===== config.mk =====
export PLATFORM = asap7
export DESIGN_NAME = fetcher
export DESIGN_NICKNAME = d
export VERILOG_FILES = /design/src/rtl/fetcher.sv
export SDC_FILE = /design/constraint.sdc
export NUM_CORES = 1
export LEC_CHECK = 0
export ABC_CLOCK_PERIOD_IN_PS = 435
export BUFFER_PORTS_ARGS = -buffer_cell BUFx4_ASAP7_75t_R
export CELL_PAD_IN_SITES_DETAIL_PLACEMENT = 0
export CELL_PAD_IN_SITES_GLOBAL_PLACEMENT = 1
export CORE_MARGIN = 1.5
export CORE_UTILIZATION = 39
export CORNER = BC
export CTS_BUF_LIST = BUFx4_ASAP7_75t_R
export DETAILED_ROUTE_END_ITERATION = 6
export MAX_ROUTING_LAYER = M5
export PLACE_DENSITY_LB_ADDON = 0.25
export SYNTH_ARGS = -nofsm -noshare
export SYNTH_HDL_FRONTEND = slang
export SYNTH_SLANG_ARGS = --single-unit
export TNS_END_PERCENT = 20

===== constraint.sdc =====
# times in ps, capacitances in fF
create_clock -name clk -period 435 [get_ports clk]
set_input_delay 21.75 -clock clk [delete_from_list [all_inputs] [get_ports clk]]
set_output_delay 21.75 -clock clk [all_outputs]
set_load 5 [all_outputs]

===== src/rtl/fetcher.sv =====
// Instruction fetch stage: latches pc, reads program memory over a
// req/resp handshake and holds the instruction until the control unit
// advances.
// Ports: clk, reset (sync, active-high), cu_state, pc,
//   mem_req_valid/addr/ready, mem_resp_valid/data,
//   instruction, fetch_done, fetcher_state.
// Optional: define FETCHER_REUSE_EN to skip memory on a refetch of the
//   last fetched address (one-entry tag).
module fetcher #(
  parameter int PC_ADDR_WIDTH = 8,
  parameter int INSTR_WIDTH   = 16
) (
  input  logic                     clk,
  input  logic                     reset,
  input  logic [3:0]               cu_state,
  input  logic [PC_ADDR_WIDTH-1:0] pc,
  output logic                     mem_req_valid,
  output logic [PC_ADDR_WIDTH-1:0] mem_req_addr,
  input  logic                     mem_req_ready,
  input  logic                     mem_resp_valid,
  input  logic [INSTR_WIDTH-1:0]   mem_resp_data,
  output logic [INSTR_WIDTH-1:0]   instruction,
  output logic                     fetch_done,
  output logic [1:0]               fetcher_state
);

  localparam logic [3:0] CU_FETCH  = 4'd1;
  localparam logic [3:0] CU_UPDATE = 4'd6;

  typedef enum logic [1:0] {
    IDLE      = 2'd0,
    REQUEST   = 2'd1,
    WAIT_RESP = 2'd2,
    DONE      = 2'd3
  } state_t;

  state_t state;
  state_t state_n;
  logic   reuse_hit;
  logic   start;
  logic   capture;

  assign start   = (state == IDLE) && (cu_state == CU_FETCH);
  assign capture = (state == WAIT_RESP) && mem_resp_valid;

`ifdef FETCHER_REUSE_EN
  logic [PC_ADDR_WIDTH-1:0] tag_addr;
  logic                     tag_valid;

  assign reuse_hit = tag_valid && (tag_addr == pc);

  // Tag records the address of every completed memory fetch.
  always_ff @(posedge clk) begin
    if (reset) begin
      tag_valid <= 1'b0;
      tag_addr  <= '0;
    end else if (capture) begin
      tag_valid <= 1'b1;
      tag_addr  <= mem_req_addr;
    end
  end
`else
  assign reuse_hit = 1'b0;
`endif

  always_comb begin
    state_n = state;
    unique case (state)
      IDLE: begin
        if (cu_state == CU_FETCH)
          state_n = reuse_hit ? DONE : REQUEST;
      end
      REQUEST: begin
        if (mem_req_ready)
          state_n = WAIT_RESP;
      end
      WAIT_RESP: begin
        if (mem_resp_valid)
          state_n = DONE;
      end
      DONE: begin
        if (cu_state == CU_UPDATE)
          state_n = IDLE;
      end
    endcase
  end

  always_ff @(posedge clk) begin
    if (reset) begin
      state        <= IDLE;
      mem_req_addr <= '0;
      instruction  <= '0;
    end else begin
      state <= state_n;
      // Address is frozen from the start edge until the next fetch.
      if (start)
        mem_req_addr <= pc;
      if (capture)
        instruction <= mem_resp_data;
    end
  end

  assign mem_req_valid = (state == REQUEST);
  assign fetch_done    = (state == DONE);
  assign fetcher_state = state;

endmodule


Yosys cells after proc, flatten, opt, wreduce, memory -nomap -nowiden
Cells that the tools add are included.
{"block": "classes", "eq_ne": 9, "muxes": 5, "n_reduce_logical": 4}
{"op": "2-bit 2-to-1 mux", "count": 4}
{"op": "2-bit one-hot mux with 4 select lines", "count": 1}
{"op": "2-bit by 1-bit != test with 1-bit output (second input constant)", "count": 3}
{"op": "2-bit equality test (second input constant)", "count": 2}
{"op": "4-bit by 1-bit equality test with 1-bit output (second input constant)", "count": 1}
{"op": "4-bit by 3-bit equality test with 1-bit output (second input constant)", "count": 1}
{"op": "4-bit AND reduction", "count": 1}
{"op": "2-bit by 1-bit equality test with 1-bit output (second input constant)", "count": 1}
{"op": "1-bit logical AND", "count": 2}
{"op": "2-bit zero test", "count": 1}
{"op": "2-bit != test (second input constant)", "count": 1}
{"block": "word_totals", "reg_bits": 26}

Logic depth before layout (Yosys ltp)
Gate-level depths: netlist of run 1.
{"block": "logic_depth", "depth_word": 3, "depth_mapped": 7, "depth_no_buf": 4}

Worst setup path after synthesis of run 1
Ideal clock, no wire load.
{"block": "synth_path", "path_kind": "register to register", "startpoint": "register state[0], in the netlist fetcher_state[0]", "endpoint": "register instruction[2]", "setup_ps": 15.2, "t_arrival_ps": 160.4, "t_required_ps": 419.8, "setup_slack_ps": 259.4, "path_stages_with_launch": 6, "cell_sequence": "DFFHQNx1 > INVx2 > OR3x1 > BUFx3 > NAND2x1 > OA211x2"}
{"block": "synth_via", "elab_chain_cells": 2}
{"element": "start: declaration", "line": "37", "source": "state_t state;"}
{"element": "start signal: assignment", "line": "94", "source": "state <= state_n;"}
{"element": "2-bit equality test", "line": "44", "source": "assign capture = (state == WAIT_RESP) && mem_resp_valid;"}
{"element": "1-bit logical AND", "line": "44"}
{"element": "end signal: assignment", "line": "99", "source": "instruction <= mem_resp_data;"}
{"element": "end: declaration", "line": "22", "source": "output logic [INSTR_WIDTH-1:0] instruction,"}
Every way passes these cells.
A chain may end at the register's enable or synchronous reset.

Worst setup path in the final report of run 1
{"block": "layout_path", "startpoint": "register state[0], in the netlist fetcher_state[0]", "endpoint": "register instruction[15]"}
The elaborated chain is that of the path after synthesis.

==> run_results.csv, run 1 <==
group,metric,value,unit
final_layout,seqCellArea,7.58,um^2
die,pin_count,60,
synthesis,ys_top_cells_by_count,"INVx1 (32), DFFHQNx1 (26), NAND2x1 (24), OA211x2 (24)",
sta,setup_viol,0,
sta,min_period_over_period,0.506,
die,fp.dieH,9.47,um
routing,drtIter0Drc,42,
sta,slew_headroom,0.417,
synthesis,ys.flop_type,"DFFHQNx1",
placed_design,pre_cts_ws,214,ps
routing,routed_wl,356,um
power,swShare,0.246,
worst_setup_path,worstPathArrival,251,ps
routing,drc,0,
clock_network,clockRootBuffer,"BUFx4",
final_layout,fill_cells,233,
sta,rsz0062_at_grt,"false",
sta,clock_skew,1.91,ps
clock_network,postCtsHoldBufs,0,
run,drv_cap,0,
die,core_area,39.9,um^2
final_layout,diodes,0,
synthesis,syn_area,16.3,um^2
sta,fin_tns_setup,0,ps
routing,dr.pass1.iters,4,
final_layout,area_growth,41.2,%
clock_network,cts.clk_slew.worst_paths,19,ps
worst_setup_path,worstPathRequired,466,ps
synthesis,yosys.area.top_type,"DFFHQNx1",
min_path,hp-class,"in -> reg",
die,die_w,9.47,um
synthesis,syn-num-nets,162,
sta,fin_ws,215,ps
final_layout,fin_util,0.578,
global_route,grt_pass1_vias,1231,
global_route,overflow,0,
power,powerDensity,7580,nW/um^2
routing,vias_per_cell,5.33,
sta,worst_slew_pin_slew,187,ps
power,p_seq_frac,0.557,
sta,hold_violations,0,
sta,drv_slew,0,
power,internal_power,0.000132,W
die,fp-row-count,23,
routing,num_vias,1227,
routing,postRouteAntennaNets,0,
routing,wl_per_cell,1.55,um
placed_design,dp_hpwl,288,um
synthesis,synth_cell_type_count,19,
clock_network,h-tree-depth,1,
sta,max_freq,4540,MHz
synthesis,synth_area_leaders,"DFFHQNx1 (46%), OA211x2 (17%), NAND2x1 (13%)",
synthesis,syn_area_per_cell,0.126,um^2
clock_network,cts_tree,"built",
global_route,grt_start_max_net_pins,33,
die,die_area,89.7,um^2
worst_setup_path,startpoint_type,"flop",
worst_setup_path,criticalPathCategory,"reg -> reg",
clock_network,numCtsBuffers,3,
synthesis,yosysMostFrequentCell,"INVx1",
clock_network,clk_path_buf_depth,2,
power,ir_drop,0.00209,V
die,initial_utilization,0.409,
synthesis,netlist_instances,130,
synthesis,synth_seq_cells,26,
sta,period_minus_slack,220,ps
placed_design,portBuffers,59,
synthesis,ys_warn_count,1,
synthesis,synth_top_area_frac,0.464,
worst_setup_path,critPathMaxFanout,32,
worst_setup_path,cp-end-kind,"flop",
global_route,grt_pass1_wl,558,um
clock_network,cts_setup_buffers,0,
final_layout,nets,218,
final_layout,multi_input_area,6.34,um^2
placed_design,place.gp.congestion,0.542,
final_layout,drive_gt1_frac,0.489,
power,clkPwrFrac,0.243,
status,status,"finished clean",
clock_network,cts_num_sinks,26,
power,power_leakage,14.7,nW
global_route,grtUsageTotal,0.0639,
synthesis,ys_async_sr_fraction,0,
clock_network,post_cts_resized,0,
power,power_switching,0.0000430,W
synthesis,yosysSeqAreaShare,0.464,
power,combPwrFrac,0.200,
clock_network,clock_latency,40,ps
metrics by stage:
stage          power, W  instance area (um^2)  hold slack, ps  cells
2_1_floorplan  0.000120                  16.3            32.8    130
3_3_place_gp   0.000136                  22.7            49.6    227
3_5_place_dp   0.000136                  22.7            49.8    227
4_1_cts        0.000176                  23.1            5.26    230
5_1_grt        0.000179                  23.1            4.08    230
6_report       0.000175                  23.1            5.60    230
cell type report:
type / count / share of cell area
well taps: 46 / 0.0582
inverters: 33 / 0.0633
repair buffers: 59 / 0.261
multi-input cells: 63 / 0.275
flip-flops and latches: 26 / 0.329
clock buffers: 3 / 0.0133
power groups by stage:
stage / combinational [W] / clock (W) / sequential, W
6_report: 0.0000349 / 0.0000424 / 0.0000973
5_1_grt: 0.0000365 / 0.0000456 / 0.0000974
4_1_cts: 0.0000353 / 0.0000432 / 0.0000973
3_5_place_dp: 0.0000351 / 0 / 0.000101
3_3_place_gp: 0.0000348 / 0 / 0.000101
2_1_floorplan: 0.0000196 / 0 / 0.000100
logic make-up (layout without fill, tap and decap cells):
logic type	count (synthesis)	count (layout)	share of synthesized area
AND/OR/NAND/NOR	35	35	0.195
flip-flops	26	26	0.464
buffers and inverters	41	95	0.147
AO/OA/AOI/OAI	28	28	0.194
sequential cells by signal, indices dropped and copies added (netlist names):
signal and cells:
mem_req_addr 8, instruction 16, fetcher_state 2
layer usage:
layer / GRT usage / wire length [um]
M3: 0.0780 / 144
M4: 0.0165 / 26
M6: - / 0
M2: 0.116 / 153
M7: - / 0
M5: 0.0333 / 31
placed cells by master (no fill, tap or decap):
| cell | netlist | routed |
|---|---|---|
| INVx2 | 1 | 1 |
| NAND2x2 | 1 | 1 |
| BUFx4 | 0 | 62 |
| AND4x1 | 1 | 1 |
| OR4x1 | 1 | 1 |
| AND3x1 | 2 | 2 |
| AND2x2 | 1 | 1 |
| OR3x1 | 3 | 3 |
| OA21x2 | 1 | 1 |
| OA211x2 | 24 | 24 |
| DFFHQNx1 | 26 | 26 |
| NAND2x1 | 24 | 24 |
| OR5x1 | 1 | 1 |
| INVx1 | 32 | 32 |
| AO21x1 | 3 | 3 |
| NOR2x1 | 1 | 1 |
path summary, 6_finish.rpt:
kind	startpoint	end	slack, ps	cells past startpoint
max	fetcher_state[0]	instruction[15]	215	4
min	mem_resp_data[6]	instruction[6]	6	2
max reg2reg	fetcher_state[0]	instruction[15]	215	4
min reg2reg	instruction[15]	instruction[15]	56	2
critical path, stage by stage (launching register included):
cell and delay (ps):
DFFHQNx1 56, INVx2 14, OR3x1 86, NAND2x1 24, OA211x2 23
Power figures use the tool's default switching activity.
==> run 2, diff against run 1 <==
Settings changed: ABC_CLOCK_PERIOD_IN_PS 435 to 200, CORE_UTILIZATION 39 to 33.
Clock period 435 ps to 200 ps, I/O delays scaled along.
==> run 2 against run 1 <==
Clock-buffer cell count is the same. Total power is 120% higher. Global-route usage fell by 0.40 points. Register-to-register slack got worse by 180 ps. Design area is 9.8% higher. Clock power rose by 120%. Critical path type unchanged. Highest routed layer unchanged.
==> run_results.csv, run 2 (synthesis gave the netlist of run 1 again) <==
group,metric,value,unit
routing,postRouteAntennaNets,0,
power,combPwrFrac,0.224,
die,pin_count,60,
global_route,grt_start_max_net_pins,33,
power,power_switching,0.0000963,W
final_layout,drive_gt1_frac,0.557,
sta,fin_ws,33.9,ps
power,clkPwrFrac,0.235,
placed_design,dp_hpwl,298,um
worst_setup_path,worstPathRequired,233,ps
global_route,grt_pass1_vias,1381,
sta,max_freq,6020,MHz
clock_network,cts_num_sinks,26,
clock_network,post_cts_resized,0,
clock_network,h-tree-depth,1,
worst_setup_path,startpoint_type,"flop",
clock_network,cts_tree,"built",
worst_setup_path,worstPathArrival,199,ps
power,swShare,0.247,
sta,clock_skew,2.82,ps
sta,hold_violations,0,
final_layout,area_growth,55.0,%
power,power_leakage,16.4,nW
final_layout,nets,246,
placed_design,dp.cells,234,
global_route,grtUsageTotal,0.0599,
worst_setup_path,cp-end-kind,"flop",
run,drv_cap,0,
sta,setup_viol,0,
sta,worst_slew_pin_slew,105,ps
die,fp.dieH,10.0,um
die,die_area,101,um^2
sta,min_period_over_period,0.831,
worst_setup_path,cp_slowest_cell,"DFFHQNx1",
worst_setup_path,critPathMaxFanout,32,
routing,drc,0,
clock_network,clk_path_buf_depth,2,
final_layout,layout_common_cells,"BUFx4 (62), INVx1 (32), DFFHQNx1 (26)",
global_route,grt_pass1_wl,600,um
power,power,0.000391,W
final_layout,top_register,"instruction",
sta,period_minus_slack,166,ps
clock_network,numCtsBuffers,3,
power,p_seq_frac,0.541,
clock_network,cts_setup_buffers,0,
die,initial_utilization,0.345,
final_layout,finalNonFillerCells,262,
routing,wl_per_cell,1.43,um
sta,fin_tns_setup,0,ps
min_path,hp-class,"in -> reg",
routing,dr.pass1.iters,2,
placed_design,portBuffers,59,
global_route,overflow,0,
routing,drtIter0Drc,23,
die,fp-row-count,25,
routing,routed_wl,374,um
worst_setup_path,criticalPathCategory,"reg -> reg",
sta,drv_slew,0,
clock_network,clock_latency,41,ps
clock_network,clockRootBuffer,"BUFx4",
sta,slew_headroom,0.672,
routing,vias_per_cell,5.24,
power,powerDensity,15400,nW/um^2
status,status,"finished clean",
clock_network,cts.clk_slew.worst_paths,20,ps
final_layout,mostFrequentLayoutCell,"BUFx4",
sta,rsz0062_at_grt,"false",
die,die_w,10.0,um
worst_setup_path,slowest_delay,58,ps
final_layout,diodes,0,
placed_design,place.gp.congestion,0.554,
clock_network,postCtsHoldBufs,25,
final_layout,largest_reg_flops,16,
placed_design,pre_cts_ws,33.8,ps
die,core_area,47.4,um^2
power,internal_power,0.000294,W
final_layout,fill_cells,248,
power,ir_drop,0.00330,V
worst_setup_path,path_cells,"INVx2 > OR3x1 > BUFx6f > NAND2x1 > OA211x2",
routing,num_vias,1374,
-- run 2: critical path: cells and delay by family (launching register included) --
family          cells  cell delay (ps)
simple gates        2               36
compound gates      1               20
flops               1               58
buf+inv             2               38
-- run 2: power by group through the flow --
stage                     logic (W)  clock network [W]  registers (W)
after global placement    0.0000767                  0       0.000219
after floorplan           0.0000426                  0       0.000218
after CTS                 0.0000884          0.0000951       0.000211
after global routing      0.0000912          0.0000990       0.000211
final                     0.0000876          0.0000918       0.000211
after detailed placement  0.0000773                  0       0.000219
-- run 2: per-stage QoR --
stage	util	hold slack [ps]	instance area (um^2)
3_3_place_gp	0.489	37.9	23.2
4_1_cts	0.534	4.47	25.3
3_5_place_dp	0.489	38.0	23.2
5_1_grt	0.534	3.55	25.3
2_1_floorplan	-	21.1	16.3
6_report	0.534	3.99	25.3
-- run 2: metal layers --
metal  track usage  routed length (um)  vias up
M1               -                   -      577
M6               -                   0        0
M7               -                   0        -
M4          0.0211                  32       32
M5          0.0223                  26        0
M3          0.0834                 162       80
M2          0.0995                 152      685
-- run 2: path summary, 6_finish.rpt --
kind / slack (ps) / depth (start not counted) / to / from
worst max-delay path: 34 / 5 / instruction[7] / fetcher_state[0]
worst min-delay path: 4 / 3 / mem_req_addr[5] / pc[5]
worst max register to register: 34 / 5 / instruction[7] / fetcher_state[0]
worst min register to register: 57 / 2 / instruction[6] / instruction[6]
-- run 2: cell type report --
class | instances | area [um^2] | area share
timing repair buffer | 87 | 8.16 | 0.323
tap | 50 | 1.46 | 0.0576
inverter | 33 | 1.46 | 0.0576
clock buffer | 3 | 0.306 | 0.0121
multi-input combinational | 63 | 6.34 | 0.251
sequential | 26 | 7.58 | 0.300
